`src/rtl/spi_adc_responder_if.sv`:
```
// SPI pin bundle between an initiator and the ADC responder.
// Latency: none, wires only.
// Backpressure: none; SPI has no flow control, the initiator owns SCK/CS.
interface spi_adc_responder_if;
    logic SCK;
    logic CS;
    logic MOSI;
    logic MISO;
    logic miso_oe;

    modport master (output SCK, output CS, output MOSI, input MISO, input miso_oe);
    modport slave  (input SCK, input CS, input MOSI, output MISO, output miso_oe);
endinterface

```
`src/rtl/spi_adc_responder.sv`:
```
// Mode-0 SPI responder returning a loaded ADC sample and capturing the MOSI word.
// Latency: SCK fall at the pin to MISO update is SYNC_STAGES+2 clk cycles.
// Backpressure: none; loads during a frame are held pending until the frame ends.
module spi_adc_responder #(
    parameter int DATA_W      = 12,
    parameter int FRAME_LEN   = 16,
    parameter int SYNC_STAGES = 2
) (
    input  logic                 clk,
    input  logic                 rst_n,
    spi_adc_responder_if.slave   spi,
    input  logic [DATA_W-1:0]    i_data,
    input  logic                 i_load,
    output logic [FRAME_LEN-1:0] rx_data,
    output logic                 rx_valid,
    output logic                 busy,
    output logic                 frame_err
);
    localparam int CNT_W = $clog2(FRAME_LEN + 1);
    localparam logic [CNT_W-1:0] CNT_FULL = CNT_W'(FRAME_LEN);

    typedef enum logic [1:0] {IDLE, ACTIVE, DONE} state_t;

    state_t state, state_nx;

    logic [SYNC_STAGES-1:0] sck_sync, cs_sync, mosi_sync;
    logic                   sck_d, cs_d;
    logic                   sck_s, cs_s, mosi_s;
    logic                   sck_rise, sck_fall, cs_rise, cs_fall;
    logic                   primed, armed, fall_pend, start;

    logic [DATA_W-1:0]      sample_reg, pending_reg;
    logic                   pending;
    logic [CNT_W-1:0]       bit_cnt;
    logic [FRAME_LEN-1:0]   tx_shift, rx_shift;
    logic                   miso_q, oe_q;

    assign sck_s    = sck_sync[SYNC_STAGES-1];
    assign cs_s     = cs_sync[SYNC_STAGES-1];
    assign mosi_s   = mosi_sync[SYNC_STAGES-1];
    assign sck_rise = sck_s & ~sck_d;
    assign sck_fall = ~sck_s & sck_d;
    assign cs_rise  = cs_s & ~cs_d;
    assign cs_fall  = ~cs_s & cs_d;

    // A CS fall is only trusted once CS has been seen high on a real pin sample
    // after reset; a fall seen in DONE is replayed in IDLE while CS stays low.
    assign start = armed & (cs_fall | (fall_pend & ~cs_s));

    assign spi.MISO    = miso_q;
    assign spi.miso_oe = oe_q;
    assign busy        = (state == ACTIVE);

    always_ff @(posedge clk or negedge rst_n) begin
        if (!rst_n) begin
            sck_sync  <= '0;
            cs_sync   <= '1;
            mosi_sync <= '0;
            sck_d     <= 1'b0;
            cs_d      <= 1'b1;
        end else begin
            sck_sync  <= (sck_sync << 1) | SYNC_STAGES'(spi.SCK);
            cs_sync   <= (cs_sync << 1) | SYNC_STAGES'(spi.CS);
            mosi_sync <= (mosi_sync << 1) | SYNC_STAGES'(spi.MOSI);
            sck_d     <= sck_s;
            cs_d      <= cs_s;
        end
    end

    always_ff @(posedge clk or negedge rst_n) begin
        if (!rst_n) begin
            state <= IDLE;
        end else begin
            state <= state_nx;
        end
    end

    always_comb begin
        state_nx = state;
        case (state)
            IDLE:    if (start) state_nx = ACTIVE;
            ACTIVE:  if (cs_rise) state_nx = DONE;
            DONE:    state_nx = IDLE;
            default: state_nx = IDLE;
        endcase
    end

    always_ff @(posedge clk or negedge rst_n) begin
        if (!rst_n) begin
            primed      <= 1'b0;
            armed       <= 1'b0;
            fall_pend   <= 1'b0;
            sample_reg  <= '0;
            pending_reg <= '0;
            pending     <= 1'b0;
            bit_cnt     <= '0;
            tx_shift    <= '0;
            rx_shift    <= '0;
            rx_data     <= '0;
            rx_valid    <= 1'b0;
            frame_err   <= 1'b0;
            miso_q      <= 1'b0;
            oe_q        <= 1'b0;
        end else begin
            rx_valid  <= 1'b0;
            frame_err <= 1'b0;
            primed    <= 1'b1;
            if (primed && cs_sync[0]) armed <= 1'b1;
            fall_pend <= (state == DONE) && cs_fall;

            case (state)
                IDLE: begin
                    miso_q <= 1'b0;
                    if (i_load) sample_reg <= i_data;
                    if (start) begin
                        tx_shift <= FRAME_LEN'(i_load ? i_data : sample_reg);
                        bit_cnt  <= '0;
                        oe_q     <= 1'b1;
                    end
                end
                ACTIVE: begin
                    if (i_load) begin
                        pending_reg <= i_data;
                        pending     <= 1'b1;
                    end
                    if (bit_cnt != CNT_FULL) begin
                        if (sck_rise) begin
                            rx_shift <= (rx_shift << 1) | FRAME_LEN'(mosi_s);
                            bit_cnt  <= bit_cnt + CNT_W'(1);
                        end
                        if (sck_fall) tx_shift <= tx_shift << 1;
                        miso_q <= tx_shift[FRAME_LEN-1];
                    end else begin
                        miso_q <= 1'b0;
                    end
                end
                DONE: begin
                    if (bit_cnt == CNT_FULL) begin
                        rx_data  <= rx_shift;
                        rx_valid <= 1'b1;
                    end else begin
                        frame_err <= 1'b1;
                    end
                    // A load arriving in DONE is newer than anything pending.
                    if (i_load) sample_reg <= i_data;
                    else if (pending) sample_reg <= pending_reg;
                    pending <= 1'b0;
                    oe_q    <= 1'b0;
                    miso_q  <= 1'b0;
                end
                default: ;
            endcase
        end
    end
endmodule

```
`src/flat_wrapper.sv`:
```
// flat-port wrapper written by rule: the top's interface ports become plain ports
module spi_adc_responder_flat 
#(
    parameter int DATA_W      = 12,
    parameter int FRAME_LEN   = 16,
    parameter int SYNC_STAGES = 2
)
  (clk, rst_n, i_data, i_load, rx_data, rx_valid, busy, frame_err, spi_SCK, spi_CS, spi_MOSI, spi_MISO, spi_miso_oe);
  spi_adc_responder_if spi_i ();
  input  logic clk;
  input  logic rst_n;
  input  logic [DATA_W-1:0] i_data;
  input  logic i_load;
  output logic [FRAME_LEN-1:0] rx_data;
  output logic rx_valid;
  output logic busy;
  output logic frame_err;
  input wire logic [$bits(spi_i.SCK)-1:0] spi_SCK;
  input wire logic [$bits(spi_i.CS)-1:0] spi_CS;
  input wire logic [$bits(spi_i.MOSI)-1:0] spi_MOSI;
  output wire logic [$bits(spi_i.MISO)-1:0] spi_MISO;
  output wire logic [$bits(spi_i.miso_oe)-1:0] spi_miso_oe;
  assign spi_i.SCK = spi_SCK;
  assign spi_i.CS = spi_CS;
  assign spi_i.MOSI = spi_MOSI;
  assign spi_MISO = spi_i.MISO;
  assign spi_miso_oe = spi_i.miso_oe;
  spi_adc_responder #(.DATA_W(DATA_W), .FRAME_LEN(FRAME_LEN), .SYNC_STAGES(SYNC_STAGES)) u_core (.clk(clk), .rst_n(rst_n), .spi(spi_i), .i_data(i_data), .i_load(i_load), .rx_data(rx_data), .rx_valid(rx_valid), .busy(busy), .frame_err(frame_err));
endmodule
```
`config.mk`:
```
export PLATFORM = asap7
export DESIGN_NAME = spi_adc_responder_flat
export DESIGN_NICKNAME = d
export VERILOG_FILES = /design/src/rtl/spi_adc_responder_if.sv /design/src/rtl/spi_adc_responder.sv /design/src/flat_wrapper.sv
export SDC_FILE = /design/constraint.sdc
export NUM_CORES = 1
export LEC_CHECK = 0
export BUFFER_PORTS_ARGS = -buffer_cell BUFx2_ASAP7_75t_R
export CORE_MARGIN = 1
export CORE_UTILIZATION = 50
export CORNER = BC
export DETAILED_ROUTE_END_ITERATION = 8
export GPL_TIMING_DRIVEN = 0
export PLACE_DENSITY_LB_ADDON = 0.12
export SLEW_MARGIN = 30
export SYNTH_ARGS = -nofsm -noshare
export SYNTH_HDL_FRONTEND = slang
export SYNTH_SLANG_ARGS = --single-unit
```
`constraint.sdc`:
```
# times in ps, capacitances in fF
create_clock -name clk -period 290 [get_ports clk]
set_input_delay 58 -clock clk [delete_from_list [all_inputs] [get_ports clk]]
set_output_delay 58 -clock clk [all_outputs]
set_load 5 [all_outputs]
```
==> results of run 1 <==
==> worst max-delay path: cells and delay by family, from the launching register on <==
kind | cells | cell delay (ps)
AND/OR/NAND/NOR | 1 | 18
buffers and inverters | 4 | 92
flip-flops | 1 | 41
==> final timing paths <==
check                                     from             endpoint  depth (start not counted)
min in group asynchronous                rst_n    u_core.rx_data[4]                          1
setup reg to reg             u_core.bit_cnt[0]   u_core.rx_shift[3]                          5
max in group asynchronous                rst_n    u_core.cs_sync[0]                          3
hold / removal                          spi_CS    u_core.cs_sync[0]                          1
setup / recovery               u_core.state[0]                 busy                          5
hold reg to reg            u_core.mosi_sync[0]  u_core.mosi_sync[1]                          1
==> layout make-up <==
cell class                 count  area share [%]
clock inverter                 4           0.428
tie                           96            5.36
timing repair buffer          40            4.37
inverter                      49            2.75
multi-input combinational    254            33.2
clock buffer                  12            1.79
sequential                    95            46.0
buffer                        31            3.07
tap                           84            3.13
==> layer usage <==
layer  wire, um  vias up
M4           89       28
M1            -     1665
M7            0        -
M2          424     2515
M5           31        0
M3          589      212
M6            0        0
==> through the flow <==
stage	total power, mW	worst slack (ps)	hold slack, ps	util, %	std cells
final	1.61	30.6	5.96	60.1	665
after global routing	1.66	19.8	2.72	60.1	665
after CTS	1.61	28.9	4.37	60.1	665
after detailed placement	1.33	72.0	32.0	58.8	649
after global placement	1.31	53.5	31.1	58.2	647
after floorplan	1.24	89.3	30.8	-	525
==> cells in the final DEF (no fill, tap or decap), types with 4 or more instances in the layout <==
master | synthesis | final
OR3x1 | 9 | 9
TIEHIx1 | 1 | 96
OR4x1 | 15 | 15
AOI21x1 | 45 | 45
DFFASRHQNx1 | 95 | 95
BUFx4 | 0 | 9
AO221x1 | 4 | 4
AND2x2 | 9 | 9
OAI21x1 | 4 | 4
BUFx2 | 27 | 65
NAND2x1 | 42 | 42
AO21x1 | 12 | 12
OA21x2 | 43 | 43
AND3x1 | 32 | 32
OA211x2 | 29 | 29
INVx1 | 48 | 48
==> kinds of logic (layout without fill, tap and decap cells) <==
group / Yosys count / count (layout) / synth area share [%]
buf+inv: 80 / 136 / 6.85
other cells: 1 / 96 / 0.0657
simple gates: 115 / 115 / 15.7
flops: 95 / 95 / 54.1
compound gates: 139 / 139 / 23.3
==> where the power goes <==
part           internal, mW  switching, mW  total (mW)
registers             0.668          0.132       0.800
logic                 0.253          0.258       0.512
clock network         0.126          0.168       0.294
==> results by group, run 1 <==
Status
  – Status: finished clean

Worst setup path
  – CP Class: reg -> out
  – CP max stage cell: DFFASRHQNx1
  – FF-to-FF setup slack: 65 ps
  – Critical Path End Type: primary output
  – Worst EP required: 232 ps
  – Critical path peak fanout: 8
  – Max stage delay on crit path: 41 ps
  – CP cell instances: BUFx2, INVx1, NAND2x1, INVx1, BUFx2
  – Arrival @ worst endpoint: 201 ps
  – CP Launch Type: flip-flop

Synth
  – Top cell type's share of synthesized area: 54.1%
  – Yosys cell types: 26
  – Synth area leader: DFFASRHQNx1
  – Post-synth top cells: 95 x DFFASRHQNx1, 48 x INVx1, 45 x AOI21x1, 43 x OA21x2, 42 x NAND2x1
  – Synth Instances: 430
  – Synthesized area per cell: 0.155 sq um
  – Synth Register Bits: 95
  – Synth area leaders: DFFASRHQNx1 54%, AOI21x1 7.9%, OA21x2 6.6%, NAND2x1 5.5%, OA211x2 5.1%
  – FFs w/ async S/R, synth: 100%
  – Yosys warnings: 1
  – Top-count cell post-synth: DFFASRHQNx1
  – Post-synthesis cell area: 66.6 sq um
  – Register area share after synthesis: 54.1%
  – Ys flop type: DFFASRHQNx1

Timing
  – Crit share post-route: 89.5%
  – Minimum clock period: 259 ps
  – Worst slew margin: 71.3%
  – TNS Setup: 0 ps
  – Finish-stage setup viols: 0
  – RSZ-0062 raised after global routing: false
  – Post-route clock skew: 3.75 ps
  – Worst-Margin Slew: 91.9 ps
  – Fmax: 3850 MHz
  – Pins over their slew limit: 0
  – Hold Vio Cnt, Final: 0

Clocking
  – Clock insertion delay at the later pin of the skew report: 49 ps
  – CTS Buf Count: 9
  – CTS tree: done
  – # clock sinks: 95
  – Worst-case clock buffer depth: 2
  – Root buffer cell: BUFx4
  – Post-CTS Hold Buffers: 0
  – PostCTS Resize Cnt: 0
  – CTS clk-pin slew, worst paths: 20 ps
  – Post-CTS Setup Inserts: 0
  – H-tree Lvls: 3

Global routing
  – First-pass GRT wire length: 1.94 mm
  – Vias in the first global route: 4,209
  – GRT M2 Usage: 17.8%
  – Grt total ovfl: 0
  – M4 Resource Use GR: 2.08%
  – Largest net degree at the start of global routing: 43
  – Grt peak-use layer: M2
  – M3 Use GR: 17.3%
  – Tot GR Track Use: 8.13%

Cells and area
  – Filler cells: 738
  – Layout area overhead: 17.7%
  – Register area: 36.0 sq um
  – Footprint of the multi-input gates: 26.0 sq um
  – Diode count: 0
  – Largest regs: u_core.rx_data: 16 flops, u_core.rx_shift: 16 flops, u_core.tx_shift: 16 flops
  – Fraction of final layout cells sized beyond drive strength 1: 29.4%
  – Nets: 594
  – Final Instance Area: 78.4 sq um

Place
  – Hpwl dp: 838 um
  – Routability congestion estimate: 0.546
  – Placed Area: 76.6 sq um
  – Port bufs: 38

Drt
  – # DRC: 0
  – Final WL: 1.14 mm
  – Total number of vias: 4,420
  – DR vias/cell: 6.65
  – Antenna Violating Nets Remaining: 0
  – Starting DRT DRC Count: 92
  – Drt first pass iters: 4
  – Avg WL per Cell: 1.71 um

Power and ir drop
  – Cell Pwr Density: 20,500 nW/um^2
  – Maximum vdd drop: 0.00551 V
  – Leakage power: 37.2 nW

Min path
  – HP Class: in -> reg

Floorplan
  – Placeable Area: 130 sq um
  – Die Width: 13.5 um
  – Die ar.: 183 sq um
  – # IOs: 39
  – Die Y: 13.5 um
  – Num rows: 42
  – Initial core utilization: 51.1%

Job
  – MaxCap Viol Count: 0
(Power assumes the default switching activity.)
==> inputs of run 2 (changes only) <==
==> constraint.sdc (replaced) <==
# times in ps, capacitances in fF
create_clock -name clk -period 248 [get_ports clk]
set_input_delay 49.6 -clock clk [delete_from_list [all_inputs] [get_ports clk]]
set_output_delay 49.6 -clock clk [all_outputs]
set_load 5 [all_outputs]
==> run 2 against run 1 <==
Register-to-register slack got worse by 43 ps. Die area unchanged. Combinational power rose by 17%. Clock-buffer cell count is the same. Total power grew 17%. First-iteration DRC count increased by 17%. Sequential power up 17%. Critical path type unchanged. Clock power grew 17%. Critical path depth is the same. Global-route usage hardly changed. Critical endpoint unchanged. Setup slack got worse by 17 ps. Routed wire length up 0.26%.
==> results by group, run 2 (synthesis results as in run 1) <==
Cells and area
  – Final Instance Area: 78.6 sq um (was 78.4 sq um)
  – Commonest cells after routing, fill and taps aside: 96 x TIEHIx1, 95 x DFFASRHQNx1, 68 x BUFx2, 46 x INVx1, 45 x AOI21x1 (was 96 x TIEHIx1, 95 x DFFASRHQNx1, 65 x BUFx2, 48 x INVx1, 45 x AOI21x1)
  – Filler cells: 738 (unchanged)
  – Layout area overhead: 18.0% (was 17.7%)
  – Diode count: 0 (unchanged)
  – Most common cell after layout, fill and taps aside: TIEHIx1 (unchanged)
  – Nets: 597 (was 594)
  – Largest regs: u_core.rx_data: 16 flops, u_core.rx_shift: 16 flops, u_core.tx_shift: 16 flops (unchanged)
  – Fraction of final layout cells sized beyond drive strength 1: 30.1% (was 29.4%)

Drt
  – Wire length on M4: 89 um (unchanged)
  – # DRC: 0 (unchanged)
  – M2 WL: 425 um (was 424 um)
  – Drt first pass iters: 4 (unchanged)
  – Starting DRT DRC Count: 108 (was 92)
  – Total number of vias: 4,410 (was 4,420)
  – Final WL: 1.14 mm (about the same)
  – Antenna Violating Nets Remaining: 0 (unchanged)
  – DR vias/cell: 6.60 (was 6.65)
  – Routed M3 length: 592 um (was 589 um)
  – Avg WL per Cell: 1.70 um (was 1.71 um)

Power and ir drop
  – Cell Pwr Density: 23,900 nW/um^2 (was 20,500 nW/um^2)
  – Internal power: 1.23 mW (was 1.05 mW)
  – Logic pwr share: 31.9% (about the same)
  – Final Power: 1.88 mW (was 1.61 mW)
  – Leakage power: 37.4 nW (was 37.2 nW)
  – Clock network fraction of design power: 18.3% (about the same)
  – Psw: 0.655 mW (was 0.558 mW)
  – Maximum vdd drop: 0.00645 V (was 0.00551 V)
  – Switching Share: 34.8% (about the same)
  – Sequential Power Share: 49.7% (was 49.8%)

Timing
  – RSZ-0062 raised after global routing: false (unchanged)
  – Finish-stage setup viols: 0 (unchanged)
  – Worst slew margin: 71.2% (was 71.3%)
  – Crit share post-route: 94.6%
  – TNS Setup: 0 ps (unchanged)
  – Final setup margin: 13.3 ps (was 30.6 ps)
  – Pins over their slew limit: 0 (unchanged)
  – Worst-Margin Slew: 92.2 ps (was 91.9 ps)
  – Post-route clock skew: 3.80 ps (was 3.75 ps)
  – Worst hold margin: 4.70 ps (was 5.96 ps)
  – Minimum clock period: 235 ps
  – Hold Vio Cnt, Final: 0 (unchanged)
  – Fmax: 4260 MHz

Floorplan
  – Die Y: 13.5 um (unchanged)
  – Placeable Area: 130 sq um (unchanged)
  – # IOs: 39 (unchanged)
  – Die ar.: 183 sq um (unchanged)
  – Die Width: 13.5 um (unchanged)
  – Initial core utilization: 51.1% (unchanged)
  – Num rows: 42 (unchanged)

Clocking
  – CTS Buf Count: 9 (unchanged)
  – # clock sinks: 95 (unchanged)
  – Clock insertion delay at the later pin of the skew report: 49 ps (about the same)
  – H-tree Lvls: 3 (unchanged)
  – Worst-case clock buffer depth: 2 (unchanged)
  – Root buffer cell: BUFx4 (unchanged)
  – CTS clk-pin slew, worst paths: 22 ps (was 20 ps)
  – CTS tree: done (unchanged)

Status
  – Status: finished clean (unchanged)

Place
  – Hpwl dp: 838 um (unchanged)
  – Post-place setup slack: 30.0 ps (was 72.0 ps)
  – Port bufs: 38 (unchanged)
  – Placed Area: 76.6 sq um (unchanged)
  – Routability congestion estimate: 0.546 (unchanged)

Worst setup path
  – CP Launch Type: flip-flop (unchanged)
  – Arrival @ worst endpoint: 185 ps (was 201 ps)
  – CP Class: reg -> out (unchanged)
  – Critical path peak fanout: 8 (unchanged)
  – Critical Path End Type: primary output (unchanged)
  – Worst EP required: 198 ps (was 232 ps)

Global routing
  – Largest net degree at the start of global routing: 43 (unchanged)
  – Tot GR Track Use: 8.14% (was 8.13%)
  – Vias in the first global route: 4,216 (was 4,209)
  – Grt total ovfl: 0 (unchanged)
  – First-pass GRT wire length: 1.95 mm (was 1.94 mm)

Job
  – MaxCap Viol Count: 0 (unchanged)

Min path
  – HP Class: in -> async (was in -> reg)
## run 2: layer usage
layer	vias to the layer above	track usage, %	share of wire [%]
M1	1671	-	-
M2	2503	17.8	37
M3	210	17.3	52
M4	26	2.12	7.8
M5	0	2.63	2.6
M6	0	0	0
M7	-	0	0
## run 2: worst paths after layout
path                                startpoint             endpoint  slack, ps  cells past startpoint
min                                      rst_n    u_core.rx_data[4]          5                      1
min reg2reg                u_core.mosi_sync[0]  u_core.mosi_sync[1]         31                      1
min in group clk                        spi_CS    u_core.cs_sync[0]         10                      2
max reg2reg                  u_core.bit_cnt[0]   u_core.rx_shift[3]         22                      5
max                            u_core.state[0]                 busy         13                      5
max in group asynchronous                rst_n    u_core.cs_sync[0]        137                      3
## run 2: critical path: stages, from the launching register on
cell and delay (ps):
DFFASRHQNx1 41, BUFx2 23, INVx2 14, NAND2x1 17, INVx2 15, BUFx2 24
## run 2: metrics by stage
stage               cells  util, %
global route          668     60.3
finish                668     60.3
global placement      647     58.2
CTS                   668     60.3
floorplan             525        -
detailed placement    649     58.8
## run 2: what timing repair did
action,CTS,global route
endpoints found under the hold margin,3,0
resized for setup,1,1
hold buffers,3,0
setup endpoints to repair,1,1
setup buffers,0,0
## run 2: layout make-up
class,instances,area [sq um],share of cell area (%)
Sequential cell,95,36.0,45.8
Multi-Input combinational cell,254,26.0,33.0
Tie cell,96,4.20,5.34
Timing Repair Buffer,43,3.65,4.64
Tap cell,84,2.45,3.12
Buffer,31,2.41,3.06
Inverter,49,2.19,2.78
Clock buffer,12,1.40,1.78
Clock inverter,4,0.335,0.427
## run 2: power by group through the flow
| stage | logic [mW] | clock network [mW] | registers (mW) |
|---|---|---|---|
| 2_1_floorplan | 0.522 | 0 | 0.932 |
| 3_3_place_gp | 0.584 | 0 | 0.952 |
| 3_5_place_dp | 0.599 | 0 | 0.951 |
| 4_1_cts | 0.600 | 0.349 | 0.936 |
| 5_1_grt | 0.631 | 0.364 | 0.947 |
| 6_report | 0.600 | 0.345 | 0.935 |
==> inputs of run 3 (changes only) <==
--- a/config.mk
+++ b/config.mk
@@ -7,7 +7,7 @@
 export LEC_CHECK = 0
 export BUFFER_PORTS_ARGS = -buffer_cell BUFx2_ASAP7_75t_R
 export CORE_MARGIN = 1
-export CORE_UTILIZATION = 50
+export CORE_UTILIZATION = 30
 export CORNER = BC
 export DETAILED_ROUTE_END_ITERATION = 8
 export GPL_TIMING_DRIVEN = 0
==> constraint.sdc (replaced) <==
# times in ps, capacitances in fF
create_clock -name clk -period 248 [get_ports clk]
set_input_delay 12.4 -clock clk [delete_from_list [all_inputs] [get_ports clk]]
set_output_delay 12.4 -clock clk [all_outputs]
set_load 5 [all_outputs]
==> run 3 against run 2 <==
Clock-buffer cell count stayed put. Clock power hardly changed. Routed wire length is 13% higher.
==> results by group, run 3 (synthesis results as in run 1) <==
Status
  – Status: finished clean (unchanged)

Timing
  – Hold Vio Cnt, Final: 0 (unchanged)
  – Pins over their slew limit: 0 (unchanged)
  – Finish-stage setup viols: 0 (unchanged)
  – Crit share post-route: 92.3% (was 94.6%)
  – Worst-Margin Slew: 128 ps (was 92.2 ps)
  – Worst hold margin: 2.37 ps (was 4.70 ps)
  – RSZ-0062 raised after global routing: false (unchanged)
  – Worst slew margin: 59.9% (was 71.2%)
  – Fmax: 4370 MHz (was 4260 MHz)
  – TNS Setup: 0 ps (unchanged)
  – Minimum clock period: 229 ps (was 235 ps)
  – Post-route clock skew: 3.73 ps (was 3.80 ps)

Floorplan
  – # IOs: 39 (unchanged)
  – Die Width: 16.9 um (was 13.5 um)
  – Die Y: 16.9 um (was 13.5 um)
  – Num rows: 54 (was 42)
  – Initial core utilization: 30.8% (was 51.1%)
  – Placeable Area: 217 sq um (was 130 sq um)
  – Die ar.: 286 sq um (was 183 sq um)

Drt
  – M2 WL: 527 um (was 425 um)
  – Avg WL per Cell: 1.76 um (was 1.70 um)
  – Starting DRT DRC Count: 93 (was 108)
  – Routed M3 length: 655 um (was 592 um)
  – Drt first pass iters: 3 (was 4)
  – DR vias/cell: 6.22 (was 6.60)
  – # DRC: 0 (unchanged)
  – Wire length on M4: 76 um (was 89 um)
  – Total number of vias: 4,563 (was 4,410)
  – Final WL: 1.29 mm (was 1.14 mm)
  – Antenna Violating Nets Remaining: 0 (unchanged)

Power and ir drop
  – Cell Pwr Density: 23,100 nW/um^2 (was 23,900 nW/um^2)
  – Final Power: 1.90 mW (was 1.88 mW)
  – Leakage power: 39.2 nW (was 37.4 nW)
  – Maximum vdd drop: 0.00420 V (was 0.00645 V)

Global routing
  – Largest net degree at the start of global routing: 38 (was 43)
  – Grt total ovfl: 0 (unchanged)
  – Tot GR Track Use: 5.77% (was 8.14%)
  – Vias in the first global route: 4,416 (was 4,216)
  – First-pass GRT wire length: 2.14 mm (was 1.95 mm)

Clocking
  – H-tree Lvls: 3 (unchanged)
  – Worst-case clock buffer depth: 2 (unchanged)
  – Post-CTS Setup Inserts: 0 (unchanged)
  – CTS tree: done (unchanged)
  – Clock insertion delay at the later pin of the skew report: 49 ps (about the same)
  – Root buffer cell: BUFx4 (unchanged)
  – # clock sinks: 95 (unchanged)
  – CTS clk-pin slew, worst paths: 22 ps (about the same)
  – CTS Buf Count: 9 (unchanged)
  – PostCTS Resize Cnt: 0 (was 1)

Cells and area
  – Layout area overhead: 23.6% (was 18.0%)
  – Fraction of final layout cells sized beyond drive strength 1: 34.5% (was 30.1%)
  – Commonest cells after routing, fill and taps aside: 110 x BUFx2, 96 x TIEHIx1, 95 x DFFASRHQNx1, 48 x INVx1, 45 x AOI21x1 (was 96 x TIEHIx1, 95 x DFFASRHQNx1, 68 x BUFx2, 46 x INVx1, 45 x AOI21x1)
  – Most common cell after layout, fill and taps aside: BUFx2 (was TIEHIx1)
  – Diode count: 0 (unchanged)
  – Largest regs: u_core.rx_data: 16 flops, u_core.rx_shift: 16 flops, u_core.tx_shift: 16 flops (unchanged)
  – Footprint of the multi-input gates: 26.0 sq um (unchanged)
  – Filler cells: 1,141 (was 738)
  – Final Instance Area: 82.3 sq um (was 78.6 sq um)
  – Nets: 639 (was 597)
  – Register area: 36.0 sq um (unchanged)
  – Final Non-Filler Cells: 734 (was 668)

Worst setup path
  – CP cell instances: AND4x1, AOI211x1, BUFx2, AND3x1, AOI21x1 (was BUFx2, INVx2, NAND2x1, INVx2, BUFx2)
  – CP Launch Type: flip-flop (unchanged)
  – Worst R2R End: u_core.rx_shift[3] (unchanged)
  – CP delay by family, top: compound AO/OA/AOI/OAI gates (was buffers and inverters)
  – Reg2reg path depth: 5 (unchanged)
  – CP Class: reg -> reg (was reg -> out)
  – Worst Setup EP: u_core.rx_shift[3] (was busy)
  – Worst EP required: 284 ps (was 198 ps)
  – CP max stage cell: DFFASRHQNx1 (unchanged)
  – FF-to-FF setup slack: 19 ps (was 22 ps)
  – Reg-to-Reg Start: u_core.bit_cnt[0] (unchanged)
  – Critical path peak fanout: 10 (was 8)
  – Critical Path Start: u_core.bit_cnt[0] (was u_core.state[0])
  – CP bufs+invs: 1 (was 4)
  – Arrival @ worst endpoint: 264 ps (was 185 ps)
  – Max stage delay on crit path: 57 ps (was 41 ps)
  – Crit path depth: 5 (unchanged)
  – Critical Path End Type: flip-flop (was primary output)

Place
  – Placed Area: 77.3 sq um (was 76.6 sq um)
  – Routability congestion estimate: 0.544 (was 0.546)
  – Dpl cells: 673 (was 649)
  – Hpwl dp: 914 um (was 838 um)
  – Port bufs: 38 (unchanged)

Job
  – MaxCap Viol Count: 0 (unchanged)

Min path
  – HP Class: in -> async (unchanged)
run 3: cell types whose count changed in the layout (fill, tap and decap cells not counted):
cell,before,now
BUFx2,68,110
INVx1,46,48
INVx2,3,1
INVx3,2,1
INVx4,1,3
INVx5,1,0
run 3: cell type report:
class                           instances  area share [%]
Clock inverter                          4           0.407
Clock buffer                           12            1.70
Timing Repair Buffer                   85            8.14
Multi-Input combinational cell        254            31.6
Tap cell                              108            3.82
Sequential cell                        95            43.7
Inverter                               49            2.62
Tie cell                               96            5.10
Buffer                                 31            2.92
run 3: per-layer routing:
layer,vias up,GRT usage [%],part of all wire [%]
M1,1755,-,-
M2,2635,13.1,41
M3,148,11.9,51
M4,25,1.46,5.9
M5,0,1.74,2.2
M6,0,0,0
M7,-,0,0
run 3: stage by stage:
step | setup slack [ps] | utilization, %
global route | 12.5 | 38.0
detailed placement | 28.1 | 35.7
CTS | 21.3 | 37.9
finish | 19.2 | 38.0
global placement | 28.0 | 35.4
floorplan | 47.3 | -
run 3: repair_timing:
item,CTS,global route
hold buffers,41,4
endpoints found under the setup margin,0,0
hold endpoints to repair,66,4
run 3: where the power goes:
| group | leakage, nW | total, mW | internal, mW | switching, mW |
|---|---|---|---|---|
| Clock | 1.35 | 0.348 | 0.147 | 0.201 |
| Combinational | 26.7 | 0.618 | 0.310 | 0.308 |
| Sequential | 11.1 | 0.933 | 0.781 | 0.152 |
run 3: worst min path at each step:
stage / endpoint / slack [ps]
after floorplan: u_core.cs_d / -13
after global placement: u_core.sck_sync[0] / 14
after detailed placement: u_core.sck_sync[0] / 14
after CTS: u_core.pending_reg[8] / 0.1
after global routing: u_core.pending_reg[6] / 0.4
final: u_core.rx_shift[5] / 2
run 3: worst min-delay path: cells and delay by family:
| family | cells | cell delay (ps) |
|---|---|---|
| buffers and inverters | 5 | 62 |
